===== config.mk =====
export PLATFORM = asap7
export DESIGN_NAME = pipe_ctrl
export DESIGN_NICKNAME = d
export VERILOG_FILES = /design/src/rtl/pipe_ctrl_pkg.sv /design/src/rtl/pipe_event_counter.sv /design/src/rtl/pipe_ctrl.sv
export SDC_FILE = /design/constraint.sdc
export NUM_CORES = 1
export LEC_CHECK = 0
export BUFFER_PORTS_ARGS = -buffer_cell BUFx2_ASAP7_75t_R
export CAP_MARGIN = 5
export CORE_AREA = 1 1 13.1 13.3
export CORNER = TC
export DETAILED_ROUTE_END_ITERATION = 12
export DIE_AREA = 0 0 14.1 14.3
export GPL_ROUTABILITY_DRIVEN = 0
export PLACE_DENSITY = 0.53
export SKIP_LAST_GASP = 1
export SLEW_MARGIN = 10
export SYNTH_ARGS = -nofsm -noshare
export SYNTH_HDL_FRONTEND = slang
export SYNTH_SLANG_ARGS = --single-unit

===== constraint.sdc =====
# times in ps, capacitances in fF
create_clock -name clock -period 440 [get_ports clock]
set_input_delay 66 -clock clock [delete_from_list [all_inputs] [get_ports clock]]
set_output_delay 66 -clock clock [all_outputs]
set_load 0.5 [all_outputs]

===== src/rtl/pipe_ctrl_pkg.sv =====
// Shared types and constants for the fetch/execute pipeline sequencing controller.
package pipe_ctrl_pkg;

  typedef enum logic [1:0] {
    RUN      = 2'b00,
    MEM_WAIT = 2'b01,
    TRAP     = 2'b10
  } pipe_state_e;

  typedef enum logic [1:0] {
    PC_PLUS4  = 2'b00,
    PC_TARGET = 2'b01,
    PC_TRAP   = 2'b10
  } pc_sel_e;

  localparam logic [31:0] NOP_INSTR = 32'h00000013;

endpackage


===== src/rtl/pipe_event_counter.sv =====
// Wrapping event counter with synchronous clear and increment enable.
module pipe_event_counter #(
  parameter int unsigned WIDTH = 32
) (
  input  logic             clk_i,
  input  logic             clear_i,
  input  logic             inc_i,
  output logic [WIDTH-1:0] count_o
);

  logic [WIDTH-1:0] count_q;

  always_ff @(posedge clk_i) begin
    if (clear_i) begin
      count_q <= '0;
    end else if (inc_i) begin
      count_q <= count_q + WIDTH'(1);
    end
  end

  assign count_o = count_q;

endmodule


===== src/rtl/pipe_ctrl.sv =====
// Fetch/execute pipeline sequencer: PC advance, pipe load/flush, memory stalls,
// branch redirects and interrupt entry, plus stall/flush performance counters.
module pipe_ctrl
  import pipe_ctrl_pkg::*;
#(
  parameter int unsigned COUNT_W = 32
) (
  input  logic               clock,
  input  logic               reset,
  input  logic               imem_valid,
  input  logic               mem_op_execute,
  input  logic               dmem_ready,
  input  logic               br_taken_execute,
  input  logic               irq_pending,
  input  logic               irq_enable,
  output logic               dmem_req,
  output logic               pc_enable,
  output logic [1:0]         pc_sel,
  output logic               pipe_enable,
  output logic               pipe_flush,
  output logic               kill_execute,
  output logic               trap_taken,
  output logic [COUNT_W-1:0] stall_count,
  output logic [COUNT_W-1:0] flush_count
);

  pipe_state_e state_q, state_d;
  pc_sel_e     pc_sel_c;
  logic        advance;
  logic        bubble;
  logic        irq_take;
  logic        stall_inc;
  logic        flush_inc;

  always_ff @(posedge clock) begin
    if (reset) begin
      state_q <= RUN;
    end else begin
      state_q <= state_d;
    end
  end

  // Interrupts are deferred while a memory op is in execute so it is never half-done.
  assign irq_take = irq_pending & irq_enable & ~mem_op_execute;

  always_comb begin
    state_d      = state_q;
    dmem_req     = 1'b0;
    pc_enable    = 1'b1;
    pc_sel_c     = PC_PLUS4;
    pipe_enable  = 1'b1;
    pipe_flush   = 1'b0;
    kill_execute = 1'b0;
    trap_taken   = 1'b0;
    advance      = 1'b0;
    bubble       = 1'b0;
    flush_inc    = 1'b0;

    unique case (state_q)
      RUN: begin
        if (irq_take) begin
          trap_taken   = 1'b1;
          kill_execute = 1'b1;
          pc_sel_c     = PC_TRAP;
          pipe_flush   = 1'b1;
          flush_inc    = 1'b1;
          state_d      = TRAP;
        end else if (mem_op_execute && !dmem_ready) begin
          dmem_req    = 1'b1;
          pc_enable   = 1'b0;
          pipe_enable = 1'b0;
          state_d     = MEM_WAIT;
        end else begin
          dmem_req = mem_op_execute;
          advance  = 1'b1;
        end
      end
      MEM_WAIT: begin
        dmem_req = 1'b1;
        if (dmem_ready) begin
          advance = 1'b1;
          state_d = RUN;
        end else begin
          pc_enable   = 1'b0;
          pipe_enable = 1'b0;
        end
      end
      TRAP: begin
        pipe_flush = ~imem_valid;
        bubble     = ~imem_valid;
        state_d    = RUN;
      end
      default: begin
        state_d = RUN;
      end
    endcase

    // Normal sequencing: redirect beats a missing fetch so the target gets fetched.
    if (advance) begin
      if (br_taken_execute) begin
        pc_sel_c   = PC_TARGET;
        pipe_flush = 1'b1;
        flush_inc  = 1'b1;
      end else if (!imem_valid) begin
        pc_enable  = 1'b0;
        pipe_flush = 1'b1;
        bubble     = 1'b1;
      end
    end

    if (reset) begin
      state_d      = RUN;
      dmem_req     = 1'b0;
      pc_enable    = 1'b0;
      pc_sel_c     = PC_PLUS4;
      pipe_enable  = 1'b1;
      pipe_flush   = 1'b1;
      kill_execute = 1'b0;
      trap_taken   = 1'b0;
      bubble       = 1'b0;
      flush_inc    = 1'b0;
    end

    stall_inc = ~pipe_enable | bubble;
  end

  assign pc_sel = 2'(pc_sel_c);

  pipe_event_counter #(
    .WIDTH(COUNT_W)
  ) u_stall_cnt (
    .clk_i  (clock),
    .clear_i(reset),
    .inc_i  (stall_inc),
    .count_o(stall_count)
  );

  pipe_event_counter #(
    .WIDTH(COUNT_W)
  ) u_flush_cnt (
    .clk_i  (clock),
    .clear_i(reset),
    .inc_i  (flush_inc),
    .count_o(flush_count)
  );

endmodule


# == Word-level counts from Yosys, hierarchy flattened ==
# Cells that the tools add are included.
# classes
n_addsub,2
n_eq_ne,4
muxes,40
n_bitwise,6
n_reduce_logical,4
# ops
operator,count
"adder 32 x 1 -> 32 bit, second input constant",2
2-to-1 mux 1 bit,27
2-to-1 mux 2 bit,8
one-hot mux 1 bit (2 select lines),4
one-hot mux 2 bit (2 select lines),1
"!= test 3 bit, second input constant",1
NOT 1 bit,3
AND 1 bit,2
"== test 2 x 1 -> 1 bit, second input constant",1
"== test 2 bit, second input constant",1
zero test 2 bit,1
"!= test 2 bit, second input constant",1
AND reduction 2 bit,1
logical AND 1 bit,1
zero test 1 bit,1
OR 1 bit,1
# word_totals
reg_bits,66
inputBits,8
output_inout_bits,72
wordCells,59

# == Depth between registers and ports, before layout ==
# Gate-level depths: netlist of the first run.
# logic_depth
depth_word,9
ltp_mapped,9
ltp_nobuf,6

# == By module ==
# From an unflattened synthesis of the first run, not the netlist that was laid out.
# hier_totals
cells_unflattened,410
hier_area_um2,50.738
# by_module_without_submodules
mod,n_inst,cells_each,area_each_um2,seq_area_each_um2
pipe_event_counter,2,190,23.911,9.331
pipe_ctrl,1,30,2.916,0.583

# == Least setup slack after synthesis of the first run ==
# No wires, ideal clock.
# synth_timing
path_kind,reg2reg
startpoint,"register u_flush_cnt.count_q[5], in the netlist u_flush_cnt.count_o[5]"
endpoint,"register u_flush_cnt.count_q[26], in the netlist u_flush_cnt.count_o[26]"
arrival_ps,331.8
t_required_ps,419.8
setup_slack_ps,88.1
stages_incl_launch_ff,8
path_buffers,1
synth_period_minus_slack_ps,351.9
cell_sequence,DFFHQNx1 OR4x1 OR5x1 BUFx6f OR4x1 OR5x1 OAI21x1 AND3x2
# synth_between
elab_chain_cells,1
# synth_lines
item,line_no,source
from (decl),pipe_event_counter.sv:11,logic [WIDTH-1:0] count_q;
from (signal assigned),pipe_event_counter.sv:17,count_q <= count_q + WIDTH'(1);
adder 32 x 1 -> 32 bit,pipe_event_counter.sv:17,
# No other way between the ends.
# A chain may end at the register's enable or synchronous reset.

# == Final worst setup path of the first run ==
# layout_timing
startpoint,"register u_stall_cnt.count_q[12], in the netlist u_stall_cnt.count_o[12]"
endpoint,"register u_stall_cnt.count_q[30], in the netlist u_stall_cnt.count_o[30]"
# layout_between
elab_chain_cells,1
# layout_lines
item,line_no
from (decl),pipe_event_counter.sv:11
from (signal assigned),pipe_event_counter.sv:17
adder 32 x 1 -> 32 bit,pipe_event_counter.sv:17
# No other way between the ends.

==> impl_summary.txt, run 1 <==
----------------------------------------------------
[Global routing]
  Number of global-route vias before repair ... 3352
  Aggregate global routing overflow ... 0
  Global-route wire length before repair ... between 1500 and 2000 um
  Total global-route track usage ... 0.0613
  Pin count of the biggest net entering global routing ... 66

[Floorplan]
  Die height ... between 10 and 15 um
  Std cell rows ... 45
  Area enclosed by the die boundary ... between 200 and 250 um2
  Die width ... 14.1 um
  Boundary Pins ... 80
  Effective utilization at floorplan ... 0.339
  Area of the placeable core ... 146 um2

[Power]
  Part of the total power dissipated in the clock network ... 0.426
  Switching Share ... 0.228
  Seq pwr share ... 0.516
  Cell Int Power ... 0.000270 W
  Power density cells ... 5940 nW/um2
  Leak Pwr ... 58.2 nW
  Worst ir drop on vdd ... between 1.5 and 2 mV
  Combinational Power Share ... 0.057
  Net switching power of the design ... roughly 0.00008 W

[Synthesis]
  Count of warnings emitted by yosys ... 1
  Mapped Area ... 49.6 um2
  Average footprint of a synthesized cell ... 0.124 um2
  Syn nets ... 409
  Flop and latch count out of synthesis ... 66
  Post-Syn Instances ... 401
  Yosys cell types ... 24
  Part of the Yosys area used for sequential elements ... 0.388

[Finish]
  Final std cell area, no fill ... 58.9 um2
  Synth-to-Final Area Change ... 18.7%
  Most frequent cells in the layout ... BUFx2_ASAP7_75t_R, INVx1_ASAP7_75t_R, DFFHQNx1_ASAP7_75t_R
  Fraction of final layout cells sized beyond drive strength 1 ... 0.388
  Total inserted antenna cells ... 0
  Fin nets ... 483
  Most frequent standard cell in the layout excluding fill and tap cells ... BUFx2_ASAP7_75t_R

[Setup path]
  Reg-to-reg setup timing slack ... 85 ps
  WP data required ... ~500 ps
  Depth of the worst register-to-register path ... 6
  CP arrival ... 413 ps
  Type of the worst setup path ... reg2reg
  Crit path capture type ... register
  Startpoint type of the worst setup path ... register
  Largest driver fanout on the critical path ... 11
  Source of the worst register-to-register timing path ... u_stall_cnt.count_o[12]
  End of the worst register-to-register path ... u_stall_cnt.count_o[30]

[Min path]
  Number of stages on the worst hold path ... 2
  End of the worst hold path ... u_flush_cnt.count_o[20]
  Hold_sp ... reset
  Min-delay worst type ... in2reg

[Placed design]
  Half-perimeter wire length after detailed placement ... 727 um
  IO buf count ... 79
  Cell area after placement ... ~57 um2

[Routing]
  Routed Wire Length ... 991 um
  Detail-routed net length per standard cell ... 1.74 um
  Count of nets left with antenna violations after detail routing ... 0
  Remaining routing DRC violations ... 0
  Via-per-instance ratio ... 6.19
  Detailed-route via count ... 3528
  Length of the first detailed-routing pass in iterations ... 3
  Detailed Route Iter0 Violations ... 53

[Timing]
  Normalized max-slew margin ... 0.525
  Final Hold Vio Count ... 0
  Share of the cycle needed by the critical path after routing ... 0.807
  Worst Skew ... 3.90 ps
  Final Critical Period ... 355 ps
  Total negative setup slack ... 0 ps
  Final setup violation count ... 0
  Transition time of the tightest slew-check pin ... about 150 ps
  Timing-limited maximum frequency ... 2820 MHz
  Number of max-slew violations in the final report ... 0
  Unrepaired setup endpoints after global routing ... no

[Clocking]
  TritonCTS Buffers ... 9
  Post-CTS setup buffer count ... 0
  Clock network latency to the later pin of the worst-skew pair ... 63 ps
  Worst-case clock buffer depth ... 2
  Cell at the root of the clock tree ... BUFx4_ASAP7_75t_R
  Total number of clock tree sinks ... 66
  Count of cells resized by post-cts repair ... 0
  Clock transition at the registers of the reported paths ... 23 ps
  Total number of H-tree levels ... 3
  Clock tree from TritonCTS ... built
  CTS hold repair buffers ... 0

[Run status]
  Run status ... complete, no violations

[Run]
  Number of violations of the max-capacitance limit ... 0

----------------------------------------------------
==> worst max-delay path by stage <==
stage	from	endpoint	slack, ps
2_1_floorplan	u_flush_cnt.count_o[5]	u_flush_cnt.count_o[26]	88
3_3_place_gp	u_stall_cnt.count_o[12]	u_stall_cnt.count_o[28]	90
3_5_place_dp	u_stall_cnt.count_o[12]	u_stall_cnt.count_o[30]	85
4_1_cts	u_stall_cnt.count_o[12]	u_stall_cnt.count_o[30]	86
5_1_grt	u_stall_cnt.count_o[12]	u_stall_cnt.count_o[30]	80
6_report	u_stall_cnt.count_o[12]	u_stall_cnt.count_o[30]	85
==> layout make-up <==
class	count	area, um2
Inverter	74	3.25
Clock buffer	14	1.91
Clock inverter	2	0.146
Timing Repair Buffer	83	6.11
Fill cell	798	87.5
Multi-Input combinational cell	241	25.6
Sequential cell	66	19.2
Tap cell	90	2.62
==> through the flow <==
step	hold slack [ps]	setup WS, ps	power [W]	std cells	util
global placement	69.6	89.5	0.000208	554	0.388
global route	18.1	79.6	0.000359	570	0.402
CTS	19.1	85.8	0.000353	570	0.402
finish	21.7	84.9	0.000349	570	0.402
floorplan	61.7	88.1	0.000203	401	-
detailed placement	69.1	85.0	0.000208	554	0.388
==> sequential cells by signal, indices dropped and copies added (netlist names) <==
register / flops
state_q: 2
u_stall_cnt.count_o: 32
u_flush_cnt.count_o: 32
==> cell families after synthesis <==
| kind of cell | after synthesis | share of synthesized area |
|---|---|---|
| AOI/OAI and AO/OA | 32 | 0.0747 |
| xor gates and xnor gates | 33 | 0.107 |
| buffers and inverters | 94 | 0.0961 |
| DFF | 66 | 0.388 |
| and+or+nand+nor | 176 | 0.334 |
==> worst max-delay path: stages, from the launching register on <==
cell and delay [ps]:
DFFHQNx1_ASAP7_75t_R 64, OR2x2_ASAP7_75t_R 33, OR5x1_ASAP7_75t_R 77, OR4x1_ASAP7_75t_R 55, OR5x1_ASAP7_75t_R 66, OR3x1_ASAP7_75t_R 35
AND3x1_ASAP7_75t_R 18
==> power groups by stage <==
stage	logic [W]	registers [W]	clock network [W]
floorplan	0.0000154	0.000188	0
global placement	0.0000203	0.000188	0
detailed placement	0.0000205	0.000188	0
CTS	0.0000205	0.000180	0.000152
global route	0.0000216	0.000181	0.000157
finish	0.0000201	0.000180	0.000149
==> routing by layer <==
metal / routed length (um) / global-route usage / vias to the layer above
M6: 0 / 0 / 0
M3: 450 / 0.110 / 153
M5: 39 / 0.0267 / 0
M4: 87 / 0.0302 / 49
M1: - / - / 1482
M7: 0 / 0 / -
M2: 414 / 0.135 / 1844
==> cells in the mapped netlist (all sizes together) <==
library cell  count  share of area
AND3             34          0.061
INV              74          0.065
NOR2              6          0.011
OR5              16          0.038
OR3              29          0.051
AND2             33          0.058
AOI211            3          0.011
OA211             5          0.012
AND5              2         0.0047
XNOR2            33           0.11
OR4              32          0.066
NAND3             1         0.0032
OAI21            15          0.035
NAND2            10          0.018
OR2              12          0.021
BUF              20          0.031
NOR3              1         0.0032
AO21              6          0.011
OA21              2         0.0041
AOI21             1         0.0024
DFFHQN           66           0.39
(Power assumes the default switching activity.)
==> inputs of run 2 (changes only) <==
==> constraint.sdc (replaced) <==
# times in ps, capacitances in fF
create_clock -name clock -period 340 [get_ports clock]
set_input_delay 51 -clock clock [delete_from_list [all_inputs] [get_ports clock]]
set_output_delay 51 -clock clock [all_outputs]
set_load 0.5 [all_outputs]
==> run 2 against run 1 <==
Global-route usage is 0.22 points higher. Sequential power rose by 29%. First-iteration DRC count is 85% higher. Register-to-register slack worse by 65 ps. Non-clock buffer count rose by 22. Die area unchanged. Utilization is 1.2 points higher. Combinational power increased by 50%. Via count up 5.4%. Largest power group unchanged.
==> impl_summary.txt, run 2 (synthesis gave the netlist of run 1 again) <==
----------------------------------------------------
[Run]
  Number of violations of the max-capacitance limit ... 0

[Finish]
  Finished Core Util ... 0.414
  Filler Cells Inserted ... between 700 and 800
  Fraction of final layout cells sized beyond drive strength 1 ... 0.414
  Most frequent cells in the layout ... BUFx2_ASAP7_75t_R, INVx1_ASAP7_75t_R, DFFHQNx1_ASAP7_75t_R
  Synth-to-Final Area Change ... 22.1%
  Total inserted antenna cells ... 0
  Fin nets ... 505
  Area of the multi-input gates ... 25.6 um2
  Most frequent standard cell in the layout excluding fill and tap cells ... BUFx2_ASAP7_75t_R
  Sequential cell area in the final layout ... 19.2 um2

[Timing]
  Worst slack on hold paths ... 21.3 ps
  Number of max-slew violations in the final report ... 0
  Total negative setup slack ... 0 ps
  Unrepaired setup endpoints after global routing ... no
  Final setup violation count ... 0
  Timing-limited maximum frequency ... between 3000 and 4000 MHz
  Transition time of the tightest slew-check pin ... around 92 ps
  Worst Skew ... about 4 ps
  Final Critical Period ... 323 ps
  Final Hold Vio Count ... 0
  Share of the cycle needed by the critical path after routing ... 0.950
  Normalized max-slew margin ... 0.711

[Power]
  Power, Total ... roughly 0.00043 W
  Worst ir drop on vdd ... approximately 1.7 mV
  Leak Pwr ... 61.9 nW
  Power density cells ... 7170 nW/um2

[Run status]
  Run status ... complete, no violations

[Clocking]
  Count of cells resized by post-cts repair ... 0
  Clock tree from TritonCTS ... built
  Total number of clock tree sinks ... 66
  TritonCTS Buffers ... 9
  CTS hold repair buffers ... 0
  Clock network latency to the later pin of the worst-skew pair ... 63 ps
  Cell at the root of the clock tree ... BUFx4_ASAP7_75t_R
  Worst-case clock buffer depth ... 2
  Total number of H-tree levels ... 3
  Clock transition at the registers of the reported paths ... ~22 ps

[Routing]
  Length of the first detailed-routing pass in iterations ... 3
  Detailed Route Iter0 Violations ... 98
  Remaining routing DRC violations ... 0
  Detail-routed net length per standard cell ... 1.76 um
  Count of nets left with antenna violations after detail routing ... 0
  Routed Wire Length ... 1040 um
  Detailed-route via count ... 3719
  Via-per-instance ratio ... 6.28

[Setup path]
  Depth of the worst register-to-register path ... 6
  Startpoint type of the worst setup path ... register
  WP data required ... between 200 and 300 ps
  Type of the worst setup path ... reg2out
  CP arrival ... 272 ps
  Crit path capture type ... output pin
  Largest driver fanout on the critical path ... 5

[Placed design]
  Half-perimeter wire length after detailed placement ... 798 um
  IO buf count ... 79

[Global routing]
  Pin count of the biggest net entering global routing ... 38
  Number of global-route vias before repair ... roughly 3400
  Aggregate global routing overflow ... 0
  Global-route wire length before repair ... roughly 1600 um
  Total global-route track usage ... 0.0635

[Floorplan]
  Die height ... 14.3 um
  Die width ... about 14 um
  Area enclosed by the die boundary ... 202 um2
  Effective utilization at floorplan ... 0.339
  Area of the placeable core ... 146 um2
  Std cell rows ... 45
  Boundary Pins ... 80

[Min path]
  Min-delay worst type ... in2reg
  Number of stages on the worst hold path ... 3

----------------------------------------------------
## run 2: layer usage
| metal | global-route usage | up-vias | routed length [um] |
|---|---|---|---|
| M5 | 0.0247 | 0 | 34 |
| M7 | 0 | - | 0 |
| M2 | 0.144 | 1970 | 436 |
| M4 | 0.0270 | 49 | 91 |
| M3 | 0.116 | 175 | 477 |
| M1 | - | 1525 | - |
| M6 | 0 | 0 | 0 |
## run 2: stage by stage
step,std cells,worst slack (ps),instance area [um2]
after floorplan,401,2.97,49.6
after global placement,575,22.9,58.7
after detailed placement,575,16.1,58.7
after CTS,591,9.19,60.5
after global routing,592,4.64,60.6
final,592,17.1,60.6
## run 2: area by class of cell
type / instances / area share
clock buffer: 16 / 0.0294
inverter: 74 / 0.0537
multi-input combinational: 241 / 0.422
sequential: 66 / 0.318
tap: 90 / 0.0433
timing repair buffer: 105 / 0.134
## run 2: power by group
| group | internal [W] | switching [W] |
|---|---|---|
| Sequential | 0.000231 | 0.00000164 |
| Combinational | 0.0000133 | 0.0000169 |
| Clock | 0.0000892 | 0.0000820 |
## run 2: repair_timing
item	4_1_cts	5_1_grt
endpoints found under the hold margin	0	0
setup buffers	0	1
setup endpoints to repair	0	1
## run 2: final timing paths
kind	startpoint	end	slack (ps)
worst max-delay path	state_q[0]	pipe_flush	17
worst min-delay path	reset	u_flush_cnt.count_o[10]	21
worst max register to register	u_flush_cnt.count_o[7]	u_flush_cnt.count_o[28]	20
worst min register to register	u_stall_cnt.count_o[26]	u_stall_cnt.count_o[26]	69
## run 2: worst max-delay path: stages, from the launching register on
cell and delay [ps]:
DFFHQNx1_ASAP7_75t_R 68, AO21x1_ASAP7_75t_R 43, OA21x2_ASAP7_75t_R 25, OA21x2_ASAP7_75t_R 23, OR3x1_ASAP7_75t_R 31, BUFx2_ASAP7_75t_R 20
